`config.mk`:
```
export PLATFORM = ihp-sg13g2
export DESIGN_NAME = pwm_duty_decoder
export DESIGN_NICKNAME = d
export VERILOG_FILES = /design/src/rtl/pwm_pkg.sv /design/src/rtl/pwm_edge_sync.sv /design/src/rtl/pwm_duty_decoder.sv
export SDC_FILE = /design/constraint.sdc
export NUM_CORES = 1
export LEC_CHECK = 0
export ABC_AREA = 1
export BUFFER_PORTS_ARGS = -buffer_cell sg13g2_buf_4
export CORE_MARGIN = 18
export CORE_UTILIZATION = 64
export CTS_CLUSTER_DIAMETER = 60
export DETAILED_ROUTE_END_ITERATION = 6
export MAX_ROUTING_LAYER = Metal4
export PLACE_DENSITY = 0.95
export RECOVER_POWER = 50
export SKIP_LAST_GASP = 1
export SLEW_MARGIN = 5
export SYNTH_ARGS = -nofsm -noshare
export SYNTH_HDL_FRONTEND = slang
export SYNTH_SLANG_ARGS = --single-unit
```
`constraint.sdc`:
```
create_clock -name clock -period 1.7 [get_ports clock]
set_input_delay 0.255 -clock clock [delete_from_list [all_inputs] [get_ports clock]]
set_output_delay 0.255 -clock clock [all_outputs]
set_load 0.02 [all_outputs]
```
`src/rtl/pwm_pkg.sv`:
```
// Shared PWM definitions: duty thresholds, decoder states and switch codes.
// Used by both the RGB PWM generator and the receive-side duty decoder.
package pwm_pkg;

    localparam int PWM_RESOLUTION = 4;

    function automatic int dt_50(input int res);
        return 1 << (res - 1);
    endfunction

    function automatic int dt_25(input int res);
        return 1 << (res - 2);
    endfunction

    function automatic int dt_12_5(input int res);
        return 1 << (res - 3);
    endfunction

    localparam int DT_50   = dt_50(PWM_RESOLUTION);
    localparam int DT_25   = dt_25(PWM_RESOLUTION);
    localparam int DT_12_5 = dt_12_5(PWM_RESOLUTION);

    typedef enum logic [1:0] {
        SEEK,
        HIGH,
        LOW
    } pwm_dec_state_t;

    typedef logic [1:0] pwm_sw_t;

    localparam pwm_sw_t SW_0    = 2'b00;
    localparam pwm_sw_t SW_12_5 = 2'b01;
    localparam pwm_sw_t SW_25   = 2'b10;
    localparam pwm_sw_t SW_50   = 2'b11;

endpackage

```
`src/rtl/pwm_edge_sync.sv`:
```
// Two-flop synchronizer for the PWM line plus tick-gated edge detection.
// rise/fall only ever assert on a clock_enable tick.
module pwm_edge_sync (
    input  logic clock,
    input  logic reset,
    input  logic clock_enable,
    input  logic pwm_in,
    output logic level,
    output logic rise,
    output logic fall
);

    logic sync_q1;
    logic sync_q2;
    logic prev_level;

    always_ff @(posedge clock) begin
        if (!reset) begin
            sync_q1    <= 1'b0;
            sync_q2    <= 1'b0;
            prev_level <= 1'b0;
        end else begin
            sync_q1 <= pwm_in;
            sync_q2 <= sync_q1;
            if (clock_enable) begin
                prev_level <= sync_q2;
            end
        end
    end

    assign level = sync_q2;
    assign rise  = clock_enable & sync_q2 & ~prev_level;
    assign fall  = clock_enable & ~sync_q2 & prev_level;

endmodule

```
`src/rtl/pwm_duty_decoder.sv`:
```
// Measures high time and period of each PWM frame, decodes the duty code
// and flags malformed frames and stuck-high / stuck-low lines.
module pwm_duty_decoder
    import pwm_pkg::*;
#(
    parameter int RESOLUTION = 4
) (
    input  logic                  clock,
    input  logic                  reset,
    input  logic                  clock_enable,
    input  logic                  pwm_in,
    output logic [RESOLUTION:0]   duty_cnt,
    output pwm_sw_t               sw_code,
    output logic                  valid,
    output logic                  mismatch,
    output logic                  stuck_high
);

    localparam int CW = RESOLUTION + 1;

    localparam logic [CW-1:0] PERIOD = CW'(1 << RESOLUTION);
    localparam logic [CW-1:0] ONE    = CW'(1);
    localparam logic [CW-1:0] D50    = CW'(dt_50(RESOLUTION));
    localparam logic [CW-1:0] D25    = CW'(dt_25(RESOLUTION));
    localparam logic [CW-1:0] D12    = CW'(dt_12_5(RESOLUTION));

    function automatic logic [CW-1:0] sat_inc(input logic [CW-1:0] v);
        return (&v) ? v : v + ONE;
    endfunction

    logic level;
    logic rise;
    logic fall;

    pwm_edge_sync u_edge_sync (
        .clock        (clock),
        .reset        (reset),
        .clock_enable (clock_enable),
        .pwm_in       (pwm_in),
        .level        (level),
        .rise         (rise),
        .fall         (fall)
    );

    pwm_dec_state_t state;
    pwm_dec_state_t state_n;
    logic [CW-1:0]  hi_cnt;
    logic [CW-1:0]  hi_n;
    logic [CW-1:0]  lo_cnt;
    logic [CW-1:0]  lo_n;
    logic [CW-1:0]  run_cnt;
    logic [CW-1:0]  run_n;
    logic           pub_frame;
    logic           pub_low;
    logic           set_stuck;
    pwm_sw_t        sw_n;
    logic           legal;
    logic [CW:0]    frame_len;
    logic           mismatch_n;

    always_comb begin
        state_n   = state;
        hi_n      = hi_cnt;
        lo_n      = lo_cnt;
        run_n     = run_cnt;
        pub_frame = 1'b0;
        pub_low   = 1'b0;
        set_stuck = 1'b0;
        if (clock_enable) begin
            run_n = (rise | fall) ? ONE : sat_inc(run_cnt);
            unique case (state)
                SEEK: begin
                    if (rise) begin
                        hi_n    = ONE;
                        lo_n    = '0;
                        state_n = HIGH;
                    end
                end
                HIGH: begin
                    if (fall) begin
                        lo_n    = ONE;
                        state_n = LOW;
                    end else begin
                        hi_n = sat_inc(hi_cnt);
                    end
                end
                LOW: begin
                    if (rise) begin
                        pub_frame = 1'b1;
                        hi_n      = ONE;
                        lo_n      = '0;
                        state_n   = HIGH;
                    end else begin
                        lo_n = sat_inc(lo_cnt);
                    end
                end
                default: state_n = SEEK;
            endcase
            // Run length hits exactly one period: restart low runs so they repeat.
            if (!level && !rise && run_n == PERIOD) begin
                pub_low = 1'b1;
                state_n = SEEK;
                run_n   = '0;
            end else if (level && run_n == PERIOD) begin
                set_stuck = 1'b1;
                state_n   = SEEK;
            end
        end
    end

    always_comb begin
        sw_n  = SW_0;
        legal = 1'b1;
        unique case (1'b1)
            (hi_cnt == D12): sw_n = SW_12_5;
            (hi_cnt == D25): sw_n = SW_25;
            (hi_cnt == D50): sw_n = SW_50;
            default:         legal = 1'b0;
        endcase
        frame_len  = {1'b0, hi_cnt} + {1'b0, lo_cnt};
        mismatch_n = (frame_len != {1'b0, PERIOD}) | ~legal;
    end

    always_ff @(posedge clock) begin
        if (!reset) begin
            state      <= SEEK;
            hi_cnt     <= '0;
            lo_cnt     <= '0;
            run_cnt    <= '0;
            duty_cnt   <= '0;
            sw_code    <= SW_0;
            valid      <= 1'b0;
            mismatch   <= 1'b0;
            stuck_high <= 1'b0;
        end else begin
            state   <= state_n;
            hi_cnt  <= hi_n;
            lo_cnt  <= lo_n;
            run_cnt <= run_n;
            valid   <= pub_frame | pub_low;
            if (pub_frame) begin
                duty_cnt   <= hi_cnt;
                sw_code    <= sw_n;
                mismatch   <= mismatch_n;
                stuck_high <= 1'b0;
            end else if (pub_low) begin
                duty_cnt   <= '0;
                sw_code    <= SW_0;
                mismatch   <= 1'b0;
                stuck_high <= 1'b0;
            end else if (set_stuck) begin
                stuck_high <= 1'b1;
            end
        end
    end

endmodule
```
==> results of run 1 <==
logic make-up after synthesis:
logic type	share of synthesized area, %
AND/OR/NAND/NOR	28.9
AO/OA/AOI/OAI	13.2
flip-flops	47.0
XOR/XNOR	2.32
buffers and inverters	8.36
other	0.232
power by group:
| part | switching, W | internal [W] |
|---|---|---|
| Sequential | 0.0000106 | 0.000973 |
| Combinational | 0.0000521 | 0.0000236 |
| Clock | 0.000164 | 0.000196 |
| Total | 0.000227 | 0.00119 |
layout make-up:
type / count / area share, %
sequential: 30 / 41.4
multi-input combinational: 155 / 38.8
tie: 30 / 6.13
inverter: 30 / 5.01
timing repair buffer: 21 / 4.70
clock buffer: 9 / 3.68
clock inverter: 2 / 0.307
worst max-delay path: cells and delay by family, from the launching register on:
| kind | cells | cell delay (ps) |
|---|---|---|
| AO/OA/AOI/OAI | 2 | 250 |
| buffers and inverters | 1 | 160 |
| flip-flops | 1 | 230 |
| AND/OR/NAND/NOR | 4 | 620 |
cell usage in the layout, fill, tap and decap left out, types with 2 or more instances in the layout:
cell type,n
nand2_1,35
dfrbpq_1,30
tiehi,30
inv_1,28
a21oi_1,27
nor2_1,20
buf_1,19
nand3_1,16
o21ai_1,14
nor3_1,13
buf_4,11
nor2b_1,5
nand4_1,5
nand2_2,4
nor2_2,3
xor2_1,3
inv_4,2
xnor2_1,2
and2_1,2
inv_2,2
a21o_1,2
path summary, 6_finish.rpt:
| kind | startpoint | end | slack [ps] | cells after the start |
|---|---|---|---|---|
| worst max-delay path | run_cnt[0]$_SDFFE_PN0P_ | sw_code[1]$_SDFFE_PN0P_ | 310 | 7 |
| worst min-delay path | pwm_in | u_edge_sync.sync_q1$_SDFF_PN0_ | 180 | 3 |
| worst max register to register | run_cnt[0]$_SDFFE_PN0P_ | sw_code[1]$_SDFFE_PN0P_ | 310 | 7 |
| worst min register to register | u_edge_sync.sync_q1$_SDFF_PN0_ | u_edge_sync.level$_SDFF_PN0_ | 260 | 2 |
routing by layer:
layer   up-vias  share of wire, %
Metal5        -                 0
Metal4        0               7.1
Metal3       79                41
Metal2      706                52
Metal1      831                 -
flip-flops by register name (all words and copies together) (netlist names):
register and count:
u_edge_sync.prev_level 1, valid 1, hi_cnt 5, mismatch 1
run_cnt 5, duty_cnt 5, stuck_high 1, state 2
u_edge_sync.level 1, u_edge_sync.sync_q1 1, lo_cnt 5, sw_code 2
through the flow:
stage                     total power [W]  area, um^2  util [%]  cells
after floorplan                   0.00105        3340         -    252
final                             0.00142        3550      75.0    277
after CTS                         0.00143        3640      76.9    277
after global routing              0.00147        3550      75.0    277
after global placement            0.00106        3500      73.9    266
after detailed placement          0.00107        3500      73.9    266
==> impl_metrics.py, run 1 <==
metrics = {
    "sta": {
        "final-setup-viol-count": 0,
        "skew_ps": 3.53,
        "drv_fanout": 0,
        "worstMarginPinSlew_ps": 205,
        "slew_violations": 0,
        "fin_crit_ps": 1390,
        "slew-limit-headroom_pct": 91.8,
        "fmax_mhz": 720,
        "rsz0062_at_grt": "no",
        "hold_ws_ps": 182,
        "hold_violations": 0,
        "setup_tns_ps": 0,
        "setup_slack_ps": 311,
        "fin_crit_sh_pct": 81.7,
    },
    "power": {
        "irDropWorstVdd_mv": 5.62,
        "p_leak_nw": 89.0,
        "p_per_area_mw_per_mm2": 400,
    },
    "grt": {
        "grt_max_degree": 9,
        "use_metal4_pct": 0.220,
        "use_metal3_pct": 10.4,
        "antenna_found_initial": 0,
        "grt_usage_pct": 10.3,
        "grt_overflow": 0,
        "metal2_usage_pct": 20.2,
        "grt_pass1_wl_um": 8810,
        "first_global_vias": 1555,
        "grt_busiest_layer": "Metal2",
    },
    "routing": {
        "vias_per_cell": 5.83,
        "wl_metal2_um": 2830,
        "num_vias": 1616,
        "wl_per_cell_um": 19.8,
        "drc": 0,
        "dr.pass1.iters": 4,
        "ant_nets": 0,
        "route.metal3.wl_um": 2260,
        "routed_wl_um": 5480,
        "drt_iter0_markers": 89,
        "wl_metal4_um": 388,
    },
    "clocking": {
        "cts_tree": "built",
        "cts_hold_buf": 0,
        "cts_buffers": 9,
        "h-tree-depth": 3,
        "clock_path_buffers": 2,
        "cts_setup_buffers": 0,
        "cts_sinks": 30,
        "clk_pin_slew_worst_paths_ps": 40,
        "cts-root-buf": "buf_4",
        "cts_resized": 0,
        "clk_latency_ps": 220,
    },
    "logic_synthesis": {
        "synth-warning-count": 1,
        "synth_top_area_cell": "dfrbpq_1",
        "synthTopCellsByArea": "dfrbpq_1, nand2_1, a21oi_1",
        "netlist-cell-type-count": 27,
        "synth_top_area_share_pct": 47.0,
        "syn_inst": 223,
        "synth_area_mm2": 0.00313,
        "syn_area_per_cell_um2": 14.0,
        "synthTopCellsByCount": "nand2_1, dfrbpq_1, a21oi_1",
        "ys_seq_elements": 30,
        "synth.most_common_cell": "nand2_1",
        "yosysSeqAreaShare_pct": 47.0,
        "synth_flop_cell": "dfrbpq_1",
    },
    "floorplanning": {
        "die_w_um": 106,
        "row_count": 18,
        "die_height_um": 106,
        "die_area_mm2": 0.0112,
        "tap_cells": 0,
        "core_mm2": 0.00474,
        "initial_core_util_pct": 66.0,
        "ios": 14,
    },
    "setup_path": {
        "cp_max_fo": 8,
        "worstPathRequired_ps": 1790,
        "cp_cell_sequence": "nand3_1, nor3_1, o21ai_1, nand4_1, buf_1, nand3_1, a21oi_1",
        "max_stage_delay_ps": 230,
        "slowest_stage": "dfrbpq_1",
        "worst_setup_path_start_kind": "register",
        "path_class": "register to register",
        "cp_common_cell": "nand3_1",
        "critPathCaptureType": "register",
        "arrival_ps": 1480,
    },
    "hold_path": {
        "worstHoldPathType": "input pin to register",
    },
    "placed_design": {
        "hpwl_um": 4000,
        "gp_congestion": 0.556,
        "pre_cts_ws_ps": 353,
        "port-buffer-count": 13,
    },
    "cells_and_area": {
        "fin_nets": 281,
        "multiInputGateArea_mm2": 0.00138,
        "drive_above_1_share_pct": 8.30,
        "seqCellArea_mm2": 0.00147,
        "fillCellCount": 217,
        "area_delta_synth_final_pct": 13.6,
        "diodes": 0,
    },
    "job": {
        "drv_cap": 0,
    },
    "status": {
        "outcome": "complete, no violations",
    },
}
Note: power is estimated with default switching activity, not from simulation.
==> inputs of run 2 (changes only) <==
CORE_UTILIZATION = 59   (was 64)
PLACE_DENSITY = 0.9   (was 0.95)
clock period = 1.3 ns   (was 1.7 ns; I/O delays follow)
==> impl_metrics.py, run 2 (synthesis results as in run 1) <==
metrics = {
    "grt": {
        "grt_overflow": 0,
        "antenna_found_initial": 0,
        "grt_pass1_wl_um": 8870,
        "grt_max_degree": 9,
        "grt_usage_pct": 9.46,
        "first_global_vias": 1509,
    },
    "floorplanning": {
        "die_area_mm2": 0.0118,
        "die_w_um": 109,
        "core_mm2": 0.00521,
        "tap_cells": 0,
        "initial_core_util_pct": 60.1,
        "ios": 14,
        "die_height_um": 109,
        "row_count": 19,
    },
    "power": {
        "p_leak_nw": 111,
        "total_power_w": 0.00187,
        "irDropWorstVdd_mv": 2.78,
        "p_per_area_mw_per_mm2": 513,
    },
    "setup_path": {
        "rr_startpoint": "run_cnt[2]$_SDFFE_PN0P_",
        "critPathCaptureType": "register",
        "cp_common_cell": "nand3_1",
        "cp_num_cells": 9,
        "r2r-end": "duty_cnt[4]$_SDFFE_PN0P_",
        "worst_setup_path_start_kind": "register",
        "rr_worst_depth": 9,
        "slowest_stage": "dfrbpq_1",
        "max_stage_delay_ps": 230,
        "reg2reg_slack_ps": 80,
        "timing.critical_path.buf_inv": 2,
        "cp_cell_sequence": "nand3_1, buf_4, nor3_1, nor2_1, nor2_2, nand4_1, buf_2, nand3_1, a21oi_1",
        "crit_family": "simple AND/OR/NAND/NOR gates",
        "path_class": "register to register",
        "cp_max_fo": 8,
        "startpoint": "run_cnt[2]$_SDFFE_PN0P_",
        "arrival_ps": 1320,
        "worstPathRequired_ps": 1400,
    },
    "placed_design": {
        "dp_cells": 270,
        "hpwl_um": 4060,
        "gp_congestion": 0.624,
        "port-buffer-count": 13,
    },
    "cells_and_area": {
        "layout_common_cells": "nand2_1, tiehi, inv_1, a21oi_1, dfrbpq_1",
        "area_delta_synth_final_pct": 16.5,
        "diodes": 0,
        "fillCellCount": 260,
        "finalNonFillerCells": 283,
        "final_common_cell": "nand2_1",
        "fin_nets": 287,
        "drive_above_1_share_pct": 12.0,
    },
    "hold_path": {
        "hold_depth": 3,
        "worstHoldPathType": "input pin to register",
        "min_to": "u_edge_sync.sync_q1$_SDFF_PN0_",
        "worstHoldStart": "pwm_in",
    },
    "sta": {
        "fin_crit_ps": 1220,
        "worstMarginPinSlew_ps": 205,
        "slew_violations": 0,
        "slew-limit-headroom_pct": 91.8,
        "fmax_mhz": 819,
        "skew_ps": 4.03,
        "rsz0062_at_grt": "yes",
        "hold_violations": 0,
        "fin_crit_sh_pct": 93.9,
        "hold_ws_ps": 122,
        "drv_fanout": 0,
        "final-setup-viol-count": 0,
    },
    "clocking": {
        "h-tree-depth": 3,
        "cts_sinks": 30,
        "cts_buffers": 9,
        "clk_latency_ps": 220,
        "clock_path_buffers": 2,
        "cts-root-buf": "buf_4",
        "clk_pin_slew_worst_paths_ps": 40,
        "cts_tree": "built",
    },
    "routing": {
        "drc": 0,
        "ant_nets": 0,
        "dr.pass1.iters": 4,
        "num_vias": 1578,
        "drt_iter0_markers": 142,
        "routed_wl_um": 5550,
        "wl_per_cell_um": 19.6,
        "vias_per_cell": 5.58,
    },
    "status": {
        "outcome": "complete, no violations",
    },
    "job": {
        "drv_cap": 0,
    },
}
## run 2: cell count changes in the layout (fill, tap and decap cells not counted)
| cell | previous run | this run |
|---|---|---|
| nand2_2 | 4 | 5 |
| nor3_1 | 13 | 10 |
| nand2_1 | 35 | 34 |
| buf_1 | 19 | 22 |
| dfrbpq_2 | 0 | 4 |
| nor3_2 | 1 | 4 |
| buf_4 | 11 | 13 |
| dfrbpq_1 | 30 | 26 |
| buf_2 | 0 | 1 |
## run 2: worst min-delay path: stages
cell and delay, ps:
buf_4 60, nand2_1 30, inv_1 30
## run 2: routing by layer
layer   global-route usage [%]  routed length [um]
Metal4                       0                 236
Metal3                    8.86                2180
Metal2                    19.7                3130
Metal5                       -                   0
## run 2: cell type report
| class | instances | area (um^2) | area share (%) |
|---|---|---|---|
| Clock buffer | 9 | 131 | 3.59 |
| Clock inverter | 2 | 10.9 | 0.299 |
| Inverter | 30 | 178 | 4.88 |
| Multi-Input combinational cell | 155 | 1400 | 38.5 |
| Sequential cell | 30 | 1480 | 40.5 |
| Tie cell | 30 | 218 | 5.98 |
| Timing Repair Buffer | 27 | 227 | 6.23 |
## run 2: worst max-delay path by stage
stage / slack, ps / to
after floorplan: 240 / stuck_high$_SDFFE_PP0P_
after global placement: 100 / sw_code[0]$_SDFFE_PN0P_
after detailed placement: 30 / sw_code[0]$_SDFFE_PN0P_
after CTS: 30 / duty_cnt[4]$_SDFFE_PN0P_
after global routing: -70 / duty_cnt[4]$_SDFFE_PN0P_
final: 80 / duty_cnt[4]$_SDFFE_PN0P_
## run 2: per-stage QoR
step / TNS [ps] / setup slack [ps] / instance area [um^2] / util, %
2_1_floorplan: 0 / 235 / 3340 / -
4_1_cts: 0 / 25.1 / 3670 / 70.5
5_1_grt: -628 / -72.6 / 3640 / 70.0
3_3_place_gp: 0 / 103 / 3530 / 67.8
6_report: 0 / 78.8 / 3640 / 70.0
3_5_place_dp: 0 / 33.8 / 3530 / 67.8
## run 2: timing repair
item,4_1_cts,5_1_grt
endpoints found under the setup margin,0,15
hold buffers,0,0
setup buffers,0,2
gates resized for setup,0,7
endpoints found under the hold margin,0,0
## run 2: power breakdown
group | switching [W] | internal (W)
clock network | 0.000219 | 0.000257
logic | 0.0000708 | 0.0000335
registers | 0.0000155 | 0.00127
total | 0.000306 | 0.00156
==> inputs of run 3 (changes only) <==
clock period = 1.2 ns   (was 1.3 ns; I/O delays follow)
==> impl_metrics.py, run 3 (synthesis results as in run 1) <==
metrics = {
    "placed_design": {
        "port-buffer-count": 13,
        "hpwl_um": 3920,
        "dp_cells": 276,
        "gp_congestion": 0.572,
    },
    "clocking": {
        "clock_path_buffers": 2,
        "cts_sinks": 30,
        "h-tree-depth": 3,
        "cts_buffers": 9,
        "clk_latency_ps": 230,
        "cts_tree": "built",
        "clk_pin_slew_worst_paths_ps": 40,
        "cts-root-buf": "buf_4",
    },
    "setup_path": {
        "worstPathRequired_ps": 1300,
        "rr_worst_depth": 11,
        "setup.worst_path.end": "sw_code[1]$_SDFFE_PN0P_",
        "r2r-end": "sw_code[1]$_SDFFE_PN0P_",
        "arrival_ps": 1300,
        "critPathCaptureType": "register",
        "worst_setup_path_start_kind": "register",
        "rr_startpoint": "u_edge_sync.prev_level$_SDFFE_PN0P_",
        "cp_max_fo": 8,
        "reg2reg_slack_ps": 0.9,
        "startpoint": "u_edge_sync.prev_level$_SDFFE_PN0P_",
        "path_class": "register to register",
    },
    "sta": {
        "fin_crit_sh_pct": 99.9,
        "final-setup-viol-count": 0,
        "slew_violations": 0,
        "skew_ps": 7.59,
        "slew-limit-headroom_pct": 91.6,
        "fmax_mhz": 834,
        "hold_violations": 0,
        "hold_ws_ps": 101,
        "worstMarginPinSlew_ps": 210,
        "rsz0062_at_grt": "yes",
        "setup_tns_ps": 0,
        "fin_crit_ps": 1200,
        "drv_fanout": 0,
    },
    "grt": {
        "antenna_found_initial": 0,
        "grt_pass1_wl_um": 8540,
        "first_global_vias": 1550,
        "grt_usage_pct": 8.87,
        "grt_max_degree": 9,
        "grt_overflow": 0,
    },
    "routing": {
        "drt_iter0_markers": 81,
        "num_vias": 1707,
        "vias_per_cell": 5.67,
        "drc": 0,
        "ant_nets": 0,
        "wl_per_cell_um": 19.2,
        "routed_wl_um": 5770,
        "dr.pass1.iters": 4,
    },
    "power": {
        "irDropWorstVdd_mv": 4.37,
        "p_per_area_mw_per_mm2": 516,
        "total_power_w": 0.00204,
        "p_leak_nw": 99.6,
    },
    "cells_and_area": {
        "fin_nets": 305,
        "finalNonFillerCells": 301,
        "area_delta_synth_final_pct": 26.6,
        "post-route-util_pct": 76.0,
        "layout_common_cells": "tiehi, buf_1, nand2_1, inv_1",
        "diodes": 0,
        "drive_above_1_share_pct": 23.9,
    },
    "floorplanning": {
        "die_height_um": 109,
        "tap_cells": 0,
        "row_count": 19,
        "die_w_um": 109,
        "die_area_mm2": 0.0118,
        "initial_core_util_pct": 60.1,
        "ios": 14,
        "core_mm2": 0.00521,
    },
    "hold_path": {
        "worstHoldStart": "pwm_in",
        "worstHoldPathType": "input pin to register",
        "hold_depth": 3,
    },
    "job": {
        "drv_cap": 0,
    },
    "status": {
        "outcome": "complete, no violations",
    },
}
-- run 3: worst min-delay path by stage --
stage                                          end
floorplan             u_edge_sync.level$_SDFF_PN0_
global placement      u_edge_sync.level$_SDFF_PN0_
detailed placement    u_edge_sync.level$_SDFF_PN0_
CTS                 u_edge_sync.sync_q1$_SDFF_PN0_
global route        u_edge_sync.sync_q1$_SDFF_PN0_
finish              u_edge_sync.sync_q1$_SDFF_PN0_
-- run 3: cell type report --
type | instances | area, um^2
Clock inverter | 2 | 10.9
Tie cell | 30 | 218
Multi-Input combinational cell | 155 | 1500
Fill cell | 234 | 1250
Sequential cell | 30 | 1480
Inverter | 30 | 185
Clock buffer | 9 | 131
Timing Repair Buffer | 45 | 430
-- run 3: per-layer routing --
layer | track usage [%] | routed length [um] | vias up
Metal1 | - | - | 887
Metal2 | 17.4 | 3100 | 740
Metal3 | 9.13 | 2260 | 80
Metal4 | 0 | 404 | 0
Metal5 | - | 0 | -
-- run 3: where the power goes --
part | switching (W) | internal (W)
registers | 0.0000126 | 0.00138
clock network | 0.000235 | 0.000278
logic | 0.0000892 | 0.0000469
total | 0.000336 | 0.00171
-- run 3: critical path: stages, from the launching register on --
cell      delay [ps]
dfrbpq_2         190
inv_2             30
nand3_1          130
nand2_2           90
inv_2             50
nand2_2           40
nor2_2            40
nor2_2            80
nand4_1          160
buf_2            160
nand3_1           60
a21oi_1           60
-- run 3: stage by stage --
step	area, um^2	worst slack, ps
floorplan	3340	135
global placement	3570	33.7
detailed placement	3570	-20.1
CTS	3720	-19.1
global route	3960	-90.1
finish	3960	0.939
-- run 3: timing repair --
action	CTS	global route
resized for setup	1	34
hold buffers	0	0
endpoints found under the setup margin	9	22
setup buffers	1	13
pin swaps	1	12
